**config.mk**
```make
export PLATFORM = ihp-sg13g2
export DESIGN_NAME = approx_mul_share_ctrl
export DESIGN_NICKNAME = d
export VERILOG_FILES = /design/src/rtl/approx_mul_share_ctrl.sv
export SDC_FILE = /design/constraint.sdc
export NUM_CORES = 1
export LEC_CHECK = 0
export ABC_CLOCK_PERIOD_IN_PS = 1450
export BUFFER_PORTS_ARGS = -buffer_cell sg13g2_buf_2
export CAP_MARGIN = 40
export CORE_ASPECT_RATIO = 1.75
export CORE_MARGIN = 20
export CORE_UTILIZATION = 51
export DETAILED_ROUTE_END_ITERATION = 12
export PLACE_DENSITY = 0.82
export SETUP_SLACK_MARGIN = 0.02
export SYNTH_ARGS = -nofsm -noshare
export SYNTH_HDL_FRONTEND = slang
export SYNTH_SLANG_ARGS = --single-unit
```
**constraint.sdc**
```tcl
create_clock -name clk -period 1.45 [get_ports clk]
set_input_delay 0.0725 -clock clk [delete_from_list [all_inputs] [get_ports clk]]
set_output_delay 0.0725 -clock clk [all_outputs]
set_load 0.01 [all_outputs]
```
**src/rtl/approx_mul_share_ctrl.sv**
```systemverilog
// Round-robin controller time-sharing one 8x8 multiplier core among N_REQ requesters.
// Operands are registered into the core; products are captured one cycle later into per-requester buffers.
module approx_mul_share_ctrl #(
  parameter int unsigned N_REQ = 4
) (
  input  logic                  clk,
  input  logic                  rst_n,
  input  logic [N_REQ-1:0]      req_valid,
  output logic [N_REQ-1:0]      req_ready,
  input  logic [8*N_REQ-1:0]    req_x,
  input  logic [8*N_REQ-1:0]    req_y,
  output logic [N_REQ-1:0]      resp_valid,
  input  logic [N_REQ-1:0]      resp_ready,
  output logic [16*N_REQ-1:0]   resp_z,
  output logic [7:0]            mul_x,
  output logic [7:0]            mul_y,
  input  logic [15:0]           mul_z,
  output logic                  busy,
  output logic [15:0]           issue_count
);

  localparam int unsigned DW  = 8;
  localparam int unsigned PW  = 16;
  localparam int unsigned IDW = (N_REQ > 1) ? $clog2(N_REQ) : 1;

  logic [N_REQ-1:0] pending;
  logic [IDW-1:0]   ptr;
  logic             iss_v;
  logic [IDW-1:0]   iss_id;
  logic [DW-1:0]    iss_x;
  logic [DW-1:0]    iss_y;

  logic [N_REQ-1:0] eligible;
  logic             gnt_v;
  logic [IDW-1:0]   gnt_id;
  logic [IDW-1:0]   scan_idx;
  logic [N_REQ-1:0] cap_mask;
  logic [N_REQ-1:0] resp_hs;

  assign eligible = req_valid & ~pending;
  assign resp_hs  = resp_valid & resp_ready;

  // Round-robin search over eligible requesters starting at ptr.
  always_comb begin
    gnt_v     = 1'b0;
    gnt_id    = '0;
    scan_idx  = '0;
    req_ready = '0;
    for (int unsigned k = 0; k < N_REQ; k++) begin
      scan_idx = IDW'((32'(ptr) + k) % N_REQ);
      if (!gnt_v && eligible[scan_idx]) begin
        gnt_v  = 1'b1;
        gnt_id = scan_idx;
      end
    end
    if (gnt_v) begin
      req_ready = N_REQ'(1) << gnt_id;
    end
  end

  always_comb begin
    cap_mask = '0;
    if (iss_v) begin
      cap_mask = N_REQ'(1) << iss_id;
    end
  end

  // Arbitration pointer, pending bits and grant counter.
  always_ff @(posedge clk or negedge rst_n) begin
    if (!rst_n) begin
      ptr         <= '0;
      pending     <= '0;
      issue_count <= '0;
    end else begin
      pending <= (pending & ~resp_hs) | req_ready;
      if (gnt_v) begin
        ptr         <= (gnt_id == IDW'(N_REQ - 1)) ? '0 : gnt_id + IDW'(1);
        issue_count <= issue_count + 16'd1;
      end
    end
  end

  // Issue register feeding the multiplier core.
  always_ff @(posedge clk or negedge rst_n) begin
    if (!rst_n) begin
      iss_v  <= 1'b0;
      iss_id <= '0;
      iss_x  <= '0;
      iss_y  <= '0;
    end else begin
      iss_v <= gnt_v;
      if (gnt_v) begin
        iss_id <= gnt_id;
        iss_x  <= req_x[DW*32'(gnt_id) +: DW];
        iss_y  <= req_y[DW*32'(gnt_id) +: DW];
      end
    end
  end

  // Result buffers: pending guarantees the target slot is empty on capture.
  always_ff @(posedge clk or negedge rst_n) begin
    if (!rst_n) begin
      resp_valid <= '0;
      resp_z     <= '0;
    end else begin
      resp_valid <= (resp_valid & ~resp_hs) | cap_mask;
      if (iss_v) begin
        resp_z[PW*32'(iss_id) +: PW] <= mul_z;
      end
    end
  end

  assign mul_x = iss_x;
  assign mul_y = iss_y;
  assign busy  = |pending;

endmodule
```
==> summary.md, run 1 <==
| Metric | Value |
|---|---|
| Number of inserted diodes | 0 |
| FP Rows | 46 |
| Share of cells above drive strength 1 | 0.3450 |
| Clock Latency Late Sink | 300 ps |
| Crit path launch type | register |
| Worst EP arrival | 1540 ps |
| GRT Resource Usage Total | 0.09980 |
| Clock root cell | buf_8 |
| Commonest non-fill, non-tap cell in the layout | buf_2 |
| Placeable core area | approximately 18000 sq um |
| Initial antenna violation count | 0 |
| Detailed Place HPWL | ~18000 um |
| WL Metal4 | about 800 um |
| Antenna-violating nets left | 0 |
| Number of vias per cell | 6.021 |
| Final worst setup slack | about 70 ps |
| Final period util | 0.9513 |
| CTS tree | built |
| Num ports | just under 200 |
| Layout area overhead | 34.80% |
| Tap cell count | 0 |
| Violated checks | max-fanout violations |
| Post-Place Worst Slack | 80.20 ps |
| Most frequent cells in the layout | buf_2, dfrbpq_1, mux2_1, buf_1, inv_1 |
| FF-to-FF path depth | 9 |
| Syn Nets | between 500 and 600 |
| Largest net degree at the start of global routing | 17 |
| Die width | about 140 um |
| Final Skew | slightly below 10 ps |
| Fmax | about 0.72 GHz |
| H-tree levels | 4 |
| WP buf/inv | 4 |
| Layout Nets | between 800 and 900 |
| DR WL Metal3 | roughly 10000 um |
| Slowest CP cell | dfrbpq_1 |
| Drt drc | 0 |
| Wl on Metal2 | roughly 12000 um |
| Die Span Y | between 200 and 250 um |
| Status | finished, violations left |
| Per-cell routed wire length | around 32 um |
| Worst slew margin | 0.8825 |
| FF+latch count, synth | around 110 |
| Critical Path Fanout Max | 8 |
| Final TNS setup | 0 ps |
| Crit-path leading delay family | buffers and inverters |
| Max cap viols | 0 |
| Peak VDD IR | approximately 17 mV |
| TritonCTS buffer count | 17 |
| Final GP Congestion | approximately 0.63 |
| Critical Path End Type | register |
| CTS Buffer Depth | 2 |
| Leak pwr | between 400 and 500 nW |
| Final WL | around 23000 um |
| Mapped Cells | around 430 |
| Final hold vios | 0 |
| Total gr overflow | 0 |
| Synth cell types | 34 |
| CP Depth | 9 |
| Worst Tran Pin Value | around 300 ps |
| RSZ-0062 raised after global routing | no |
| Setup violations, final | 0 |
| Post-Syn Area | between 9000 and 10000 sq um |
| Port Buffer Count | 194 |
| Min-Delay Path Class | primary input to register |
| First-pass DRT Iterations | 4 |
| CTS Sinks | approximately 110 |
| Crit path time final | ~1400 ps |
| Die area | ~30000 sq um |
| Hold depth | 3 |
| Pwr Total | between 0.01 and 0.015 W |
| DR iter-0 viols | 272 |
| Largest stage delay on the critical path | between 200 and 250 ps |
| Number of global-route vias before repair | ~4500 |
| Power Density | between 1000 and 1500 nW/um^2 |
| Post-synthesis sequential area ratio | 0.5859 |
| Max-slew violations | 0 |
| Initial Util | 0.5200 |
| Post-Syn Area per Cell | around 21 sq um |
| YS warnings | 1 |
| Required time of the worst setup path | between 1500 and 2000 ps |
| Clock Pin Slew Worst Setup and Hold Paths | ~30 ps |
| Crit-path cells | nor2b_2 -> a21o_2 -> and3_2 -> buf_1 -> buf_1 -> buf_4 -> buf_4 -> o21ai_1 -> a221oi_1 |
| Via Count | roughly 4300 |
| Crit Path Category | register to register |
| First-pass GRT wire length | ~33000 um |
| Pins over their fanout limit | 1 |
## worst reg2reg max path: cells and delay by family, from the launching register on
kind                   cells  stage delay (ps)
flip-flops                 1              210
buffers and inverters      4              400
AND/OR/NAND/NOR            2              260
AO/OA/AOI/OAI              3              380
## sequential cells by signal, indices dropped and copies added (netlist names)
| name | flops |
|---|---|
| resp_z | 64 |
| issue_count | 16 |
| mul_x | 8 |
| mul_y | 8 |
| pending | 4 |
| resp_valid | 4 |
| iss_id | 2 |
| ptr | 2 |
| iss_v | 1 |
## layer usage
layer | global-route usage | vias up | part of all wire
Metal3 | 0.1535 | 129 | 0.44
Metal2 | 0.2554 | 1993 | 0.52
Metal5 | 0 | - | 0
Metal1 | - | 2171 | -
Metal4 | 0.001650 | 0 | 0.035
## stage by stage
step / cells / hold slack (ps) / util / area [sq um]
after detailed placement: 653 / 223.5 / 0.6239 / 10940
after CTS: 705 / 0.8551 / 0.6946 / 12170
after floorplan: 434 / 146.3 / - / 9114
final: 713 / 17.84 / 0.7009 / 12290
after global routing: 713 / 3.175 / 0.7009 / 12290
after global placement: 653 / 219.3 / 0.6239 / 10940
## cells in the mapped netlist
library cell | instances | area [sq um]
and2_1 | 2 | 18.14
xnor2_1 | 11 | 159.7
nand3_1 | 9 | 81.65
nor2b_1 | 4 | 36.29
nor2_1 | 26 | 188.7
or3_1 | 1 | 12.70
nor3_1 | 3 | 27.22
buf_2 | 11 | 99.79
and4_1 | 1 | 14.52
nor3_2 | 1 | 16.33
o21ai_1 | 36 | 326.6
nand3b_1 | 1 | 12.70
a22oi_1 | 2 | 21.70
a21oi_1 | 3 | 27.22
buf_16 | 2 | 90.72
nor2_2 | 1 | 10.89
or4_1 | 1 | 14.52
buf_8 | 2 | 47.17
and3_1 | 1 | 12.70
inv_4 | 1 | 10.89
nor2b_2 | 3 | 38.10
a21o_1 | 7 | 88.91
nand2b_1 | 5 | 45.36
nand4_1 | 37 | 402.8
nand2_1 | 10 | 72.58
buf_4 | 7 | 101.6
inv_1 | 39 | 212.3
mux2_1 | 64 | 1161
dfrbpq_1 | 109 | 5340
xor2_1 | 5 | 72.58
a221oi_1 | 16 | 232.2
nor4_2 | 1 | 21.77
nand2b_2 | 1 | 14.52
buf_1 | 11 | 79.83
## timing repair
item / CTS / global route
hold endpoints to repair: 70 / 3
setup buffers: 7 / 5
hold buffers: 25 / 3
endpoints found under the setup margin: 4 / 8
resized for setup: 7 / 8
cloned: 0 / 0
pin swaps: 3 / 5
## worst paths after layout
path	slack, ps	to	from
max	70	mul_x[0]	pending[1]
min reg2reg	290	issue_count[14]	issue_count[14]
min in group asynchronous	370	issue_count[5]	rst_n
max in group asynchronous	570	issue_count[13]	rst_n
max reg2reg	70	mul_x[0]	pending[1]
min	20	mul_y[5]	req_y[5]
## power breakdown
part	internal, W	total (W)	switching, W
combinational	0.00216	0.00419	0.00202
clock	0.00166	0.00249	0.000828
sequential	0.00600	0.00656	0.000560
total	0.00982	0.0132	0.00341
## cell type report
class	count	area (sq um)
timing repair buffer	292	2812
clock buffer	17	749.3
clock inverter	3	16.33
fill	762	5242
sequential	109	5345
inverter	40	223.2
multi-input combinational	252	3139
## kinds of logic after synthesis
family | count (synthesis) | synth area share
AOI/OAI and AO/OA | 64 | 0.07644
xor gates and xnor gates | 16 | 0.02548
buffers and inverters | 73 | 0.07048
DFF | 109 | 0.5859
muxes | 64 | 0.1274
and+or+nand+nor | 108 | 0.1143
Note: power is estimated with default switching activity, not from simulation.
==> inputs of run 2 (changes only) <==
Settings changed: BUFFER_PORTS_ARGS -buffer_cell sg13g2_buf_2 to -buffer_cell sg13g2_buf_4, SLEW_MARGIN set to 20.
==> run 2 against run 1 <==
Net effect: the flow still finishes with violations (max-fanout violations); first-iteration DRC count shrank 39%; critical path type is now register to output port; non-clock buffer count shrank 7; largest cell class unchanged; core utilization grew 5.1 points; clock skew grew 3.0 ps.
==> summary.md, run 2 (synthesized netlist as in run 1, its figures left out) <==
| Metric | Value |
|---|---|
| Worst Tran Pin Value | 349.6 ps |
| Final Skew | ~13 ps |
| Placeable core area | between 15000 and 20000 sq um |
| Layout Nets | 795 |
| Clock root cell | buf_8 |
| Number of inserted diodes | 0 |
| Clock Power Share | 0.178 |
| Via Count | between 4000 and 5000 |
| GRT Resource Usage Total | 0.09944 |
| Share of cells above drive strength 1 | 0.3286 |
| Sequential Power Share | 0.479 |
| Initial antenna violation count | 0 |
| Most frequent cells in the layout | buf_4, dfrbpq_1, mux2_1, buf_1, inv_1 |
| FP Rows | between 40 and 50 |
| Crit path launch type | register |
| Critical Path Fanout Max | 7 |
| Final worst setup slack | between 90 and 100 ps |
| First-pass GRT wire length | approximately 33000 um |
| Number of vias per cell | about 6.0 |
| DR iter-0 viols | ~170 |
| Power Density | about 1000 nW/um^2 |
| Total gr overflow | 0 |
| Port Buffer Count | 194 |
| Largest stage delay on the critical path | about 200 ps |
| Layout area overhead | 44.65% |
| Required time of the worst setup path | 1380 ps |
| CTS Buffer Depth | 2 |
| Detailed Place HPWL | between 15000 and 20000 um |
| Setup violations, final | 0 |
| Final GP Congestion | 0.6124 |
| Die Span Y | around 220 um |
| Final period util | 0.9370 |
| Drt drc | 0 |
| Fmax | 0.7360 GHz |
| Min-Delay Path Class | primary input to register |
| H-tree levels | 4 |
| Initial Util | 0.5200 |
| Die area | 30590 sq um |
| Most flops, register | resp_z |
| Per-cell routed wire length | ~31 um |
| Max cap viols | 0 |
| RSZ-0062 raised after global routing | yes |
| Combinational Power Share | 0.342 |
| Violated checks | max-fanout violations |
| Crit-path cells | nand3b_1 -> a21o_2 -> and3_1 -> buf_4 -> nor3_2 -> buf_4 |
| Die width | around 140 um |
| TritonCTS buffer count | 17 |
| Slowest CP cell | dfrbpq_2 |
| Worst EP arrival | 1290 ps |
| Crit path time final | between 1000 and 1500 ps |
| Critical Path End Type | output port |
| First-pass DRT Iterations | 4 |
| Filler cells | approximately 660 |
| Crit Path Category | register to output port |
| Sw Ratio | 0.2511 |
| Antenna-violating nets left | 0 |
| Commonest non-fill, non-tap cell in the layout | buf_4 |
| P_int | ~0.010 W |
| Peak VDD IR | between 8 and 9 mV |
| CP most frequent cell | buf_4 |
| Final TNS setup | 0 ps |
| Clock Latency Late Sink | 300 ps |
| Net switching power | ~0.0035 W |
| Largest net degree at the start of global routing | 17 |
| Max-slew violations | 0 |
| Largest register FFs | 64 |
| Pins over their fanout limit | 1 |
| Leak pwr | 409.2 nW |
| Post-Place Worst Slack | around 36 ps |
| Final hold vios | 0 |
| CTS tree | built |
| Num ports | roughly 200 |
| Status | finished, violations left |
| Hold slack | 16.86 ps |
| Clock Pin Slew Worst Setup and Hold Paths | about 30 ps |
| Tap cell count | 0 |
| Final WL | 22140 um |
| Largest registers | resp_z x64, issue_count x16 |
| Number of global-route vias before repair | between 4000 and 5000 |
| CTS Sinks | 109 |
| Worst slew margin | 0.8606 |
-- run 2: cell types whose count changed in the layout (fill, tap and decap cells not counted) --
| cell | delta |
|---|---|
| dlygate4sd3_1 | -5 |
| buf_4 | +192 |
| and3_1 | +1 |
| and3_2 | -1 |
| buf_2 | -203 |
| buf_1 | +11 |
| buf_8 | -2 |
| dfrbpq_2 | -1 |
| dfrbpq_1 | +1 |
| nor2b_1 | -1 |
| nor2b_2 | +1 |
-- run 2: worst max-delay path: cells and delay by family (launching register included) --
family                 cells  cell delay [ps]
buffers and inverters      2              230
and+or+nand+nor            3              370
DFF                        1              200
AOI/OAI and AO/OA          1              200
-- run 2: final cells by class --
type / count / area (sq um) / share of cell area
flip-flops and latches: 109 / 5343 / 0.4053
clock buffers: 17 / 749.3 / 0.05684
clock inverters: 3 / 16.33 / 0.001239
repair buffers: 285 / 3709 / 0.2813
multi-input cells: 252 / 3143 / 0.2384
inverters: 40 / 223.2 / 0.01693
-- run 2: layer usage --
metal   part of all wire  track usage  routed length, um  vias up
Metal1                 -            -                  -     2160
Metal2              0.53       0.2528              11700     2006
Metal3              0.45       0.1539               9971       99
Metal4             0.021     0.001950                463        2
Metal5           0.00018            0                  4        -
-- run 2: timing repair --
item / in CTS / in global routing
endpoints found under the hold margin: 70 / 1
resized for setup: 2 / 8
setup buffers: 3 / 6
hold buffers: 22 / 1
setup endpoints to repair: 4 / 12
pin swaps: 3 / 6
-- run 2: final timing paths --
check / cells past startpoint / startpoint / end / slack, ps
max in group asynchronous: 4 / rst_n / resp_z[40] / 570
worst min register to register: 1 / issue_count[15] / issue_count[15] / 290
worst max-delay path: 6 / pending[0] / req_ready[0] / 90
worst max register to register: 7 / ptr[0] / mul_x[7] / 100
worst min-delay path: 3 / req_y[23] / mul_y[7] / 20
min in group asynchronous: 2 / rst_n / resp_z[30] / 370
-- run 2: stage by stage --
step | total power (W) | utilization | area (sq um) | cells
5_1_grt | 0.01444 | 0.7522 | 13180 | 706
3_5_place_dp | 0.01125 | 0.6818 | 11950 | 654
6_report | 0.01382 | 0.7522 | 13180 | 706
2_1_floorplan | 0.008958 | - | 9114 | 434
4_1_cts | 0.01383 | 0.7476 | 13100 | 699
3_3_place_gp | 0.01108 | 0.6818 | 11950 | 654
-- run 2: power by group through the flow --
| stage | Combinational [W] | Clock (W) | Sequential, W |
|---|---|---|---|
| 2_1_floorplan | 0.00227 | 0 | 0.00669 |
| 3_3_place_gp | 0.00449 | 0 | 0.00659 |
| 3_5_place_dp | 0.00461 | 0 | 0.00664 |
| 4_1_cts | 0.00470 | 0.00251 | 0.00662 |
| 5_1_grt | 0.00508 | 0.00262 | 0.00674 |
| 6_report | 0.00473 | 0.00247 | 0.00663 |
==> inputs of run 3 (changes only) <==
Settings changed: RECOVER_POWER set to 50.
==> run 3 against run 2 <==
Net effect: clock power about the same; the run still ends with max-fanout violations unresolved; sequential share of layout area increased by 1.6 points; total power fell by 4.8%; design area shrank 3.9%; first-iteration DRC count increased by 4.8%; register-to-register slack about the same; via count is 0.12% lower; maximum frequency up 0.20%; die area unchanged; clock skew down 0.52 ps; clock-buffer cell count unchanged.
==> summary.md, run 3 (synthesized netlist as in run 1, its figures left out) <==
| Metric | Value |
|---|---|
| Status | finished, violations left |
| Violated checks | max-fanout violations |
| Worst Tran Pin Value | approximately 340 ps |
| Final hold vios | 0 |
| R2r startpoint | pending[2] |
| CP Depth | 6 |
| Leak pwr | around 420 nW |
| Pins over their fanout limit | 1 |
| Most flops, register | resp_z |
| Crit-path leading delay family | simple AND/OR/NAND/NOR gates |
| Min-Delay Path Class | primary input to register |
| Total gr overflow | 0 |
| Per-cell routed wire length | 31.45 um |
| Placed Cells | 654 |
| Critical Path Fanout Max | 7 |
| Critical Path End Type | output port |
| Max-slew violations | 0 |
| Antenna-violating nets left | 0 |
| Crit path launch type | register |
| CTS Sinks | between 100 and 150 |
| Setup violations, final | 0 |
| Net switching power | 0.003396 W |
| Wl on Metal2 | 11750 um |
| Final period util | 0.9352 |
| Sequential Power Share | 0.498 |
| Combinational Power Share | 0.315 |
| Final WL | about 22000 um |
| Tap cell count | 0 |
| Die width | 141.1 um |
| Max cap viols | 0 |
| First-pass DRT Iterations | 4 |
| Initial Util | 0.5200 |
| Detailed Place HPWL | 17830 um |
| H-tree levels | 4 |
| Slowest CP cell | dfrbpq_2 |
| DR WL Metal3 | 9977 um |
| Largest stage delay on the critical path | 200 ps |
| Clock root cell | buf_8 |
| Crit Path Category | register to output port |
| CP most frequent cell | buf_4 |
| WL Metal4 | 475 um |
| Launching element of the worst setup path | pending[0] |
| Worst EP arrival | between 1000 and 1500 ps |
| Die area | a little over 30000 sq um |
| Most frequent cells in the layout | buf_1, dfrbpq_1, buf_4, mux2_1, inv_1 |
| Drt drc | 0 |
| Reg2reg end | mul_y[1] |
| CTS Buffer Depth | 2 |
| Initial antenna violation count | 0 |
| DR iter-0 viols | approximately 170 |
| Placeable core area | between 15000 and 20000 sq um |
| Setup crit end | req_ready[0] |
| Number of inserted diodes | 0 |
| Power Density | approximately 1000 nW/um^2 |
| Largest registers | resp_z x64, issue_count x16 |
| WP buf/inv | 2 |
| FF-to-FF path depth | 7 |
| Largest net degree at the start of global routing | 17 |
| First-pass GRT wire length | between 30000 and 40000 um |
| TritonCTS buffer count | 17 |
| Share of cells above drive strength 1 | 0.1856 |
| Layout Nets | just under 800 |
| RSZ-0062 raised after global routing | yes |
| FP Rows | between 40 and 50 |
| Clock Power Share | 0.188 |
| Crit path time final | 1356 ps |
| Commonest non-fill, non-tap cell in the layout | buf_1 |
| Flop2flop setup slack | 100 ps |
| Number of global-route vias before repair | ~4400 |
| Layout area overhead | 39.06% |
| Hold depth | 3 |
| Port Buffer Count | just under 200 |
| Final GP Congestion | approximately 0.61 |
| Fmax | 0.7375 GHz |
| CTS tree | built |
| Number of vias per cell | 6.037 |
| Final TNS setup | 0 ps |
| Fin cells | just over 700 |
| P_int | 0.009762 W |
| Final Skew | ~12 ps |
| Peak VDD IR | between 6 and 7 mV |
| Die Span Y | roughly 220 um |
| Num ports | 195 |
| GRT Resource Usage Total | 0.09944 |
| Sw Ratio | 0.2581 |
| Largest register FFs | between 60 and 70 |
| Required time of the worst setup path | 1380 ps |
| Clock Pin Slew Worst Setup and Hold Paths | around 30 ps |
| Worst slew margin | 0.8636 |
| Via Count | 4262 |
| Clock Latency Late Sink | 300 ps |
| Crit-path cells | nand3b_1 -> a21o_2 -> and3_1 -> buf_4 -> nor3_2 -> buf_4 |
## run 3: changes by cell type in the layout (fill, tap and decap cells not counted)
cell           previous run  this run
buf_2                     5         4
dlygate4sd2_1             0        30
buf_4                   196        96
buf_1                    61       132
## run 3: timing repair
item | in CTS | in global routing
endpoints found under the hold margin | 70 | 1
gates resized for setup | 2 | 8
hold buffers | 22 | 1
endpoints found under the setup margin | 4 | 12
setup buffers | 3 | 6
pin swaps | 3 | 6
## run 3: area by class of cell
type / instances / area [sq um]
Multi-Input combinational cell: 252 / 3143
Clock inverter: 3 / 16.33
Fill cell: 715 / 4854
Timing Repair Buffer: 285 / 3199
Sequential cell: 109 / 5343
Clock buffer: 17 / 749.3
Inverter: 40 / 223.2
## run 3: power by group through the flow
stage               sequential (W)  clock [W]  combinational (W)
floorplan                  0.00669          0            0.00227
global placement           0.00659          0            0.00449
detailed placement         0.00664          0            0.00461
CTS                        0.00662    0.00251            0.00470
global route               0.00667    0.00262            0.00450
finish                     0.00655    0.00247            0.00414
## run 3: worst reg2reg max path: cells and delay by family (launching register included)
family                 cells  stage delay [ps]
buffers and inverters      2              320
AO/OA/AOI/OAI              3              420
AND/OR/NAND/NOR            2              260
flip-flops                 1              200
## run 3: worst min path at each step
stage | from | end
2_1_floorplan | resp_ready[2] | resp_valid[2]
3_3_place_gp | resp_ready[2] | resp_valid[2]
3_5_place_dp | resp_ready[3] | resp_valid[3]
4_1_cts | req_y[5] | mul_y[5]
5_1_grt | req_y[20] | mul_y[4]
6_report | req_y[23] | mul_y[7]
## run 3: per-stage QoR
| step | hold slack, ps | power (W) | util | setup WS, ps | area, sq um |
|---|---|---|---|---|---|
| 2_1_floorplan | 146.3 | 0.008958 | - | 368.5 | 9114 |
| 4_1_cts | 1.354 | 0.01383 | 0.7476 | 24.75 | 13100 |
| 3_5_place_dp | 228.3 | 0.01125 | 0.6818 | 35.57 | 11950 |
| 3_3_place_gp | 222.0 | 0.01108 | 0.6818 | 143.3 | 11950 |
| 5_1_grt | 2.089 | 0.01378 | 0.7231 | 15.74 | 12670 |
| 6_report | 17.78 | 0.01316 | 0.7231 | 94.02 | 12670 |
## run 3: layer usage
layer,part of all wire,global-route usage,vias up
Metal5,0,0,-
Metal4,0.021,0.001950,0
Metal3,0.45,0.1539,94
Metal2,0.53,0.2528,2012
Metal1,-,-,2156
